--- src/rtl/mesh_port_arbiter.sv ---
// Round-robin arbiter forwarding one packet per grant from num_req input FIFOs
// to a single mesh router output port, with downstream backpressure and a packet counter.
module mesh_port_arbiter #(
  parameter int pckg_sz = 41,
  parameter int num_req = 4,
  parameter int cnt_w   = 16
) (
  input  logic                       clk,
  input  logic                       reset,
  input  logic [num_req-1:0]         pndng_in,
  input  logic [num_req*pckg_sz-1:0] data_in,
  output logic [num_req-1:0]         pop,
  output logic [pckg_sz-1:0]         data_out,
  output logic                       push,
  input  logic                       full_out,
  output logic [num_req-1:0]         gnt,
  output logic [cnt_w-1:0]           pkt_cnt
);

  localparam int idx_w = (num_req > 1) ? $clog2(num_req) : 1;

  typedef enum logic {IDLE, SEND} state_t;

  state_t             state, state_next;
  logic [idx_w-1:0]   gnt_idx, gnt_idx_next;
  logic [idx_w-1:0]   last_gnt, last_gnt_next;
  logic [num_req-1:0] gnt_next;
  logic [cnt_w-1:0]   pkt_cnt_next;
  logic [idx_w-1:0]   pick_idx;
  logic               pick_found;
  logic [pckg_sz-1:0] slices [num_req];

  for (genvar i = 0; i < num_req; i++) begin : g_slice
    assign slices[i] = data_in[i*pckg_sz +: pckg_sz];
  end

  // Scan from the requester after the last one served, wrapping around.
  always_comb begin
    int               cand;
    logic [idx_w-1:0] cand_idx;
    pick_idx   = '0;
    pick_found = 1'b0;
    cand       = 0;
    cand_idx   = '0;
    for (int k = 1; k <= num_req; k++) begin
      cand = int'(last_gnt) + k;
      if (cand >= num_req) cand = cand - num_req;
      cand_idx = idx_w'(cand);
      if (!pick_found && pndng_in[cand_idx]) begin
        pick_found = 1'b1;
        pick_idx   = cand_idx;
      end
    end
  end

  always_comb begin
    state_next    = state;
    gnt_next      = gnt;
    gnt_idx_next  = gnt_idx;
    last_gnt_next = last_gnt;
    pkt_cnt_next  = pkt_cnt;
    push          = 1'b0;
    pop           = '0;
    data_out      = '0;
    case (state)
      IDLE: begin
        if (pick_found) begin
          state_next         = SEND;
          gnt_next           = '0;
          gnt_next[pick_idx] = 1'b1;
          gnt_idx_next       = pick_idx;
        end
      end
      SEND: begin
        if (!pndng_in[gnt_idx]) begin
          state_next = IDLE;
          gnt_next   = '0;
        end else if (!full_out) begin
          push          = 1'b1;
          pop           = gnt;
          data_out      = slices[gnt_idx];
          last_gnt_next = gnt_idx;
          pkt_cnt_next  = pkt_cnt + 1'b1;
          gnt_next      = '0;
          state_next    = IDLE;
        end
      end
      default: state_next = IDLE;
    endcase
    // A reset cycle must never move a packet, even mid-grant.
    if (reset) begin
      push     = 1'b0;
      pop      = '0;
      data_out = '0;
    end
  end

  always_ff @(posedge clk) begin
    if (reset) begin
      state    <= IDLE;
      gnt      <= '0;
      gnt_idx  <= '0;
      last_gnt <= idx_w'(num_req - 1);
      pkt_cnt  <= '0;
    end else begin
      state    <= state_next;
      gnt      <= gnt_next;
      gnt_idx  <= gnt_idx_next;
      last_gnt <= last_gnt_next;
      pkt_cnt  <= pkt_cnt_next;
    end
  end

endmodule

--- config.mk ---
export PLATFORM = asap7
export DESIGN_NAME = mesh_port_arbiter
export DESIGN_NICKNAME = d
export VERILOG_FILES = /design/src/rtl/mesh_port_arbiter.sv
export SDC_FILE = /design/constraint.sdc
export NUM_CORES = 1
export LEC_CHECK = 0
export BUFFER_PORTS_ARGS = -buffer_cell BUFx4_ASAP7_75t_R
export CORE_ASPECT_RATIO = 1.1
export CORE_MARGIN = 1.5
export CORE_UTILIZATION = 25
export CORNER = BC
export CTS_CLUSTER_SIZE = 20
export DETAILED_ROUTE_END_ITERATION = 12
export GPL_TIMING_DRIVEN = 0
export PLACE_DENSITY = 0.56
export SYNTH_ARGS = -nofsm -noshare
export SYNTH_HDL_FRONTEND = slang
export SYNTH_SLANG_ARGS = --single-unit
--- constraint.sdc ---
# times in ps, capacitances in fF
create_clock -name clk -period 250 [get_ports clk]
set_input_delay 50 -clock clk [delete_from_list [all_inputs] [get_ports clk]]
set_output_delay 50 -clock clk [all_outputs]
set_load 3 [all_outputs]
==> results of run 1 <==
synth_stat cells:
library cell  instances  area [sq um]
AND2x2               93          8.14
AO21x1               90          7.87
OR2x2                46          4.02
OA211x2              43          5.02
BUFx2                34          2.48
INVx1                29          1.27
DFFHQNx1             25          7.29
NAND2x1               9         0.787
OR3x1                 8         0.700
AND3x1                7         0.612
AO32x1                6         0.700
NOR2x1                6         0.525
OA21x2                4         0.408
OAI21x1               4         0.467
OR5x1                 4         0.467
AOI21x1               3         0.350
BUFx3                 3         0.262
XNOR2x1               3         0.525
AO22x1                2         0.262
OR3x4                 2         0.262
OR4x2                 2         0.233
XNOR2x2               2         0.321
AND2x4                1         0.146
AND3x2                1         0.102
AND4x1                1         0.102
AOI211x1              1         0.175
AOI22x1               1         0.146
NOR2x2                1         0.146
OR2x4                 1         0.117
OR3x2                 1         0.102
OR4x1                 1         0.102
layer usage:
metal	global-route usage	wire length (um)
M6	0	0
M3	0.132	688
M5	0.0546	228
M7	0	0
M4	0.0250	185
M2	0.170	678
kinds of logic after synthesis:
logic type / after synthesis
DFF: 25
AOI/OAI and AO/OA: 154
and+or+nand+nor: 184
xor gates and xnor gates: 5
buffers and inverters: 66
registers in the layout (all words and copies together), names as in the netlist:
| signal | flops |
|---|---|
| pkt_cnt | 16 |
| gnt | 4 |
| gnt_idx | 2 |
| last_gnt | 2 |
| state | 1 |
path summary, 6_finish.rpt:
kind / from / to / slack [ps] / depth (start not counted)
max: gnt_idx[0] / data_out[32] / -44 / 8
min: reset / pkt_cnt[12] / 29 / 2
max reg2reg: pkt_cnt[1] / pkt_cnt[12] / 30 / 5
min reg2reg: pkt_cnt[2] / pkt_cnt[2] / 42 / 1
stage by stage:
step	setup WS, ps	util	instances
after global placement	-50.4	0.408	770
final	-44.2	0.428	780
after detailed placement	-51.1	0.408	770
after CTS	-47.4	0.428	780
after global routing	-55.2	0.428	780
after floorplan	7.10	-	434
timing repair:
action | CTS | global route
endpoints found under the hold margin | 0 | 0
pin swaps | 13 | 1
setup endpoints to repair | 46 | 46
gates cloned | 1 | 0
setup buffers | 5 | 0
resized for setup | 101 | 0
layout make-up:
type,count,area [sq um],area share
buffer,37,3.06,0.0411
multi-input combinational,344,33.1,0.445
timing repair buffer,239,26.2,0.352
sequential,25,7.29,0.0979
tap,102,2.97,0.0399
inverter,29,1.28,0.0172
clock buffer,4,0.539,0.00724
power by group through the flow:
stage	clock network [mW]	registers, mW	logic (mW)
finish	0.104	0.159	0.362
global route	0.108	0.160	0.378
CTS	0.104	0.160	0.364
detailed placement	0	0.165	0.352
global placement	0	0.165	0.349
floorplan	0	0.165	0.220
worst max-delay path: stages (launching register included):
cell	delay [ps]
DFFHQNx1	48
AND2x2	21
AO21x1	17
AOI22x1	13
OR2x2	21
NOR2x2	15
BUFx6f	21
OA211x2	29
BUFx6f	14
==> reports/qor.txt, run 1 <==
Placement Cell Area: 71.0 sq um
Synthesized instance count: 434
DRT Pass-1 Iters: 4
Avg Inst Size Synth: 0.102 sq um
RePlAce Congestion: 0.584
Layout Skew: 2.13 ps
Min Hold Slack: 28.8 ps
Crit path max fanout: 10
Syn. warnings: 1
Post-route ant nets: 0
WP data required: 200 ps
H-tree Lvls: 1
Unrepaired setup endpoints after global routing: true
Chip width: 15.7 um
Setup crit start kind: register
CORE AREA: 174 sq um
# clock sinks: 25
Most frequent cells in the layout: BUFx4 (196), AO21x1 (90), AND2x2 (89)
Deepest clock path buffer count: 2
Simple-gate share of the synthesized area: 0.376
Initial core utilization: 0.253
CTS clk-pin slew, worst paths: 21 ps
First-pass GRT wire length: 2.64 mm
Fraction of the mapped netlist area in compound gates: 0.349
Adder-Cell Fraction of Synth Area: 0
CTS tree: built
Clock power frac: 0.166
Drt total wl: 1.78 mm
Worst-Skew Late Latency: 40 ps
Hold buffer count at cts: 0
I/O Buffers: 234
DRT iter0 DRCs: 110
Status: finished, violations left
Final slew viol count: 0
Post-route cell area: 74.5 sq um
Seq/Total Area, Yosys: 0.165
Sw frac: 0.293
Tcrit/Tclk final: 1.18
Grt ovf: 0
Drt drc: 0
All-Layer GR Usage: 0.0770
Gate power share: 0.579
Dpl hpwl: 1.51 mm
Headroom to the max-slew limit: 0.863
CP Class: register to output port
Least-Margin Pin Slew: 43.7 ps
Vias per std cell: 6.30
CP arrival: 244 ps
Most common cell after layout, fill and taps aside: BUFx4
Net Sw Power: 0.184 mW
Peak VDD IR: 2.85 mV
Vias: 4915
Die ar.: 265 sq um
Mean routed wirelength per cell: 2.28 um
XOR/XNOR Fraction of Synth Area: 0.0192
Root buf cell: BUFx4
Failing checks: setup timing
Final-stage net count: 850
Share of layout cells above drive strength 1: 0.705
Die Span Y: 16.9 um
Final hold viol count: 0
Synth unique cells: 31
Reg power frac: 0.255
Final Total Pwr: 0.626 mW
Largest net degree at the start of global routing: 15
Antenna cells: 0
Setup tns final: -1921 ps
Tightest Hold Check Type: input pin to register
Vias in the first global route: 4905
Largest family of logic cells by synthesized area: simple AND/OR/NAND/NOR gates
Cts bufs inserted: 3
Crit path time final: 294 ps
# rows: 51
Fill count: 949
Syn nets: 605
Setup-failing EPs final: 46
Io pins: 237
P&R area growth vs syn: 68.9%
Max Cap Violations: 0
Syn Std Cell Area: 44.1 sq um
Leakage: 60.4 nW
Fin worst setup slack: -44.2 ps
Max Fclk: 3400 MHz
Power per cell area: 8400 nW/um^2
P_int: 0.442 mW
Crit. End Element: output port
Register bit total from synthesis: 25
No activity file was read; power rests on OpenSTA's default activity.
==> run 2, diff against run 1 <==
Settings changed: CTS_BUF_LIST set to BUFx16f_ASAP7_75t_R.
==> reports/qor.txt, run 2 (synthesized netlist as in run 1, its figures left out) <==
CP delay by family, top: compound AO/OA/AOI/OAI gates
Vias in the first global route: 4910
Drt total wl: 1.78 mm
Layer with the highest usage: M2
Worst-Skew Late Latency: 29 ps
Max Cap Violations: 0
Crit-path most repeated cell: BUFx6f
Biggest register: pkt_cnt
Leakage: 61.0 nW
Min Hold Slack: 41.7 ps
Final core occ: 0.431
Most common cell after layout, fill and taps aside: BUFx4
Initial core utilization: 0.253
Dpl hpwl: 1.51 mm
Worst path bufs/invs: 2
Failing checks: setup timing
Critical-path cell with the highest stage delay: DFFHQNx1
Cts bufs inserted: 3
Die ar.: 265 sq um
DRT iter0 DRCs: 119
First-pass GRT wire length: 2.64 mm
CTS clk-pin slew, worst paths: 10 ps
Vias: 4936
Peak VDD IR: 4.17 mV
M2 usage: 0.171
Chip width: 15.7 um
Antenna cells: 0
Root buf cell: BUFx16f
Final slew viol count: 0
Biggest regs: pkt_cnt x16, gnt x4
Crit path max fanout: 10
Deepest clock path buffer count: 2
Tightest Hold Check Type: register to register
Final hold viol count: 0
CORE AREA: 174 sq um
Max reg flops: 16
CTS tree: built
Drt drc: 0
Vias per std cell: 6.33
Storage cell area: 7.29 sq um
Layout Skew: 1.88 ps
CP cell instances: AND2x2 -> AO21x1 -> AOI22x1 -> OR2x2 -> NOR2x2 -> BUFx6f -> OA211x2 -> BUFx6f
Least-Margin Pin Slew: 43.9 ps
Share of layout cells above drive strength 1: 0.705
CP arrival: 229 ps
P&R area growth vs syn: 69.9%
Post-route ant nets: 0
Area of the multi-input gates: 33.1 sq um
Max Fclk: 3590 MHz
DRT Pass-1 Iters: 3
Crit path time final: 279 ps
WP data required: 200 ps
M3 Use GR: 0.132
CP peak stage delay: 45 ps
Grt ovf: 0
# rows: 51
Hold buffer count at cts: 0
I/O Buffers: 234
Die Span Y: 16.9 um
Setup-failing EPs final: 46
Final-stage net count: 850
Io pins: 237
All-Layer GR Usage: 0.0773
Setup crit start kind: register
Status: finished, violations left
Tcrit/Tclk final: 1.12
Unrepaired setup endpoints after global routing: true
M4 GRT Util: 0.0260
Power per cell area: 9240 nW/um^2
Headroom to the max-slew limit: 0.863
Mean routed wirelength per cell: 2.28 um
Crit. End Element: output port
H-tree Lvls: 1
Largest net degree at the start of global routing: 15
# clock sinks: 25
Most frequent cells in the layout: BUFx4 (193), AO21x1 (90), AND2x2 (89)
CP Class: register to output port
RePlAce Congestion: 0.584
Fin worst setup slack: -28.9 ps
Fill count: 952
## run 2: path summary, 6_finish.rpt
check / start / end / slack (ps) / cells past startpoint
worst min register to register: pkt_cnt[2] / pkt_cnt[2] / 42 / 1
worst max register to register: pkt_cnt[1] / pkt_cnt[12] / 31 / 5
worst min-delay path: pkt_cnt[2] / pkt_cnt[2] / 42 / 1
worst max-delay path: gnt_idx[0] / data_out[17] / -29 / 8
## run 2: per-layer routing
metal / up-vias / wire, um
M6: 0 / 0
M1: 1971 / -
M4: 150 / 195
M7: - / 0
M5: 0 / 226
M2: 2443 / 672
M3: 372 / 688
## run 2: cell type report
type,instances,share of cell area
multi-input combinational,344,0.442
tap,102,0.0397
sequential,25,0.0973
clock inverter,1,0.000778
timing repair buffer,239,0.350
clock buffer,3,0.0128
buffer,37,0.0408
inverter,29,0.0171
## run 2: per-stage QoR
step | total power [mW] | instances | area [sq um] | setup WS (ps) | TNS, ps
floorplan | 0.385 | 434 | 44.1 | 7.10 | 0
CTS | 0.695 | 780 | 75.0 | -32.3 | -1353
global placement | 0.515 | 770 | 71.0 | -50.4 | -2016
finish | 0.692 | 780 | 75.0 | -28.9 | -1217
global route | 0.714 | 780 | 75.0 | -40.7 | -1757
detailed placement | 0.517 | 770 | 71.0 | -51.1 | -2042
## run 2: power by group
part | internal (mW) | switching [mW]
Combinational | 0.230 | 0.132
Sequential | 0.158 | 0.00325
Clock | 0.111 | 0.0573
## run 2: what timing repair did
action | in CTS | in global routing
resized for setup | 101 | 0
endpoints found under the setup margin | 46 | 46
setup buffers | 5 | 0
cloned | 1 | 0
pin swaps | 13 | 1
==> run 3, diff against run 2 <==
==> constraint.sdc (replaced) <==
# times in ps, capacitances in fF
create_clock -name clk -period 320 [get_ports clk]
set_input_delay 16 -clock clk [delete_from_list [all_inputs] [get_ports clk]]
set_output_delay 16 -clock clk [all_outputs]
set_load 3 [all_outputs]
==> reports/qor.txt, run 3 (synthesized netlist as in run 1, its figures left out) <==
Status: complete, no violations
Placed Cells: 770
Crit path max fanout: 10
Initial core utilization: 0.253
M4 WL: 192 um
Final slew viol count: 0
Most frequent cells in the layout: BUFx4 (234), AND2x2 (93), AO21x1 (90)
Unrepaired setup endpoints after global routing: false
Setup tns final: 0 ps
Gate power share: 0.516
Final Total Pwr: 0.531 mW
Die Span Y: 16.9 um
Final-stage net count: 844
Setup repair bufs after CTS: 0
Reg power frac: 0.237
Filler-free cell count of the finished design: 774
Drt drc: 0
Crit path time final: 277 ps
Clock power frac: 0.247
All-Layer GR Usage: 0.0766
DRT Pass-1 Iters: 4
Final hold viol count: 0
Worst path bufs/invs: 3
Fin worst setup slack: 43.2 ps
Sw frac: 0.277
Max reg flops: 16
Mean routed wirelength per cell: 2.28 um
First-pass GRT wire length: 2.62 mm
Root buf cell: BUFx16f
Die ar.: 265 sq um
Least-Margin Pin Slew: 39.2 ps
CP arrival: 261 ps
Post-route ant nets: 0
Crit. End Element: output port
# rows: 51
Placement Cell Area: 71.0 sq um
Cts bufs inserted: 3
RePlAce Congestion: 0.584
DRT iter0 DRCs: 123
CTS clk-pin slew, worst paths: 9 ps
Share of layout cells above drive strength 1: 0.702
WP data required: 304 ps
H-tree Lvls: 1
Vias: 4895
Dpl hpwl: 1.51 mm
Min Hold Slack: 7.13 ps
Hold buffer count at cts: 0
Antenna cells: 0
Vias per std cell: 6.32
Tcrit/Tclk final: 0.865
Layout Skew: 1.44 ps
Leakage: 55.4 nW
Net Sw Power: 0.147 mW
# clock sinks: 25
Drt total wl: 1.76 mm
CTS tree: built
Vias in the first global route: 4831
DR WL M3: 674 um
CORE AREA: 174 sq um
M2 Wirelength: 670 um
CP delay by family, top: compound AO/OA/AOI/OAI gates
Tightest Hold Check Type: input pin to register
Final core occ: 0.414
Resized Gates After CTS: 0
Biggest regs: pkt_cnt x16, gnt x4
Peak VDD IR: 3.26 mV
Largest net degree at the start of global routing: 15
Worst slack, placed: 70.6 ps
Setup-failing EPs final: 0
P&R area growth vs syn: 63.2%
I/O Buffers: 234
Deepest clock path buffer count: 2
Worst-Skew Late Latency: 29 ps
CP Class: register to output port
Critical-path cell with the highest stage delay: DFFHQNx1
CP cell instances: INVx1 -> AO21x1 -> AOI22x1 -> OR2x2 -> NOR2x2 -> BUFx2 -> OA211x2 -> BUFx4
Chip width: 15.7 um
Post-route cell area: 72.0 sq um
Most common cell after layout, fill and taps aside: BUFx4
Setup crit start kind: register
Headroom to the max-slew limit: 0.877
CP peak stage delay: 43 ps
Grt ovf: 0
Biggest register: pkt_cnt
Io pins: 237
Max Cap Violations: 0
Power per cell area: 7380 nW/um^2
Max Fclk: 3610 MHz
P_int: 0.384 mW
-- run 3: power groups by stage --
stage                     Combinational (mW)  Clock (mW)  Sequential [mW]
after floorplan                        0.172           0            0.129
after global placement                 0.273           0            0.129
after detailed placement               0.275           0            0.129
after CTS                              0.276       0.132            0.126
after global routing                   0.286       0.136            0.126
final                                  0.274       0.131            0.126
-- run 3: final timing paths --
kind | start | to | slack, ps | cells past startpoint
worst min-delay path | reset | pkt_cnt[12] | 7 | 2
worst max register to register | pkt_cnt[1] | pkt_cnt[12] | 102 | 5
worst max-delay path | gnt_idx[0] | data_out[15] | 43 | 8
worst min register to register | pkt_cnt[2] | pkt_cnt[2] | 42 | 1
-- run 3: cell type report --
class | count | area (sq um)
Inverter | 29 | 1.27
Clock inverter | 1 | 0.0583
Multi-Input combinational cell | 343 | 32.8
Fill cell | 936 | 102
Sequential cell | 25 | 7.29
Tap cell | 102 | 2.97
Clock buffer | 3 | 0.962
Timing Repair Buffer | 234 | 23.9
Buffer | 37 | 2.74
-- run 3: per-layer routing --
layer,global-route usage,part of all wire,vias up
M1,-,-,1958
M3,0.129,0.38,372
M2,0.170,0.38,2413
M5,0.0535,0.13,0
M4,0.0267,0.11,152
M6,0,0,0
M7,0,0,-
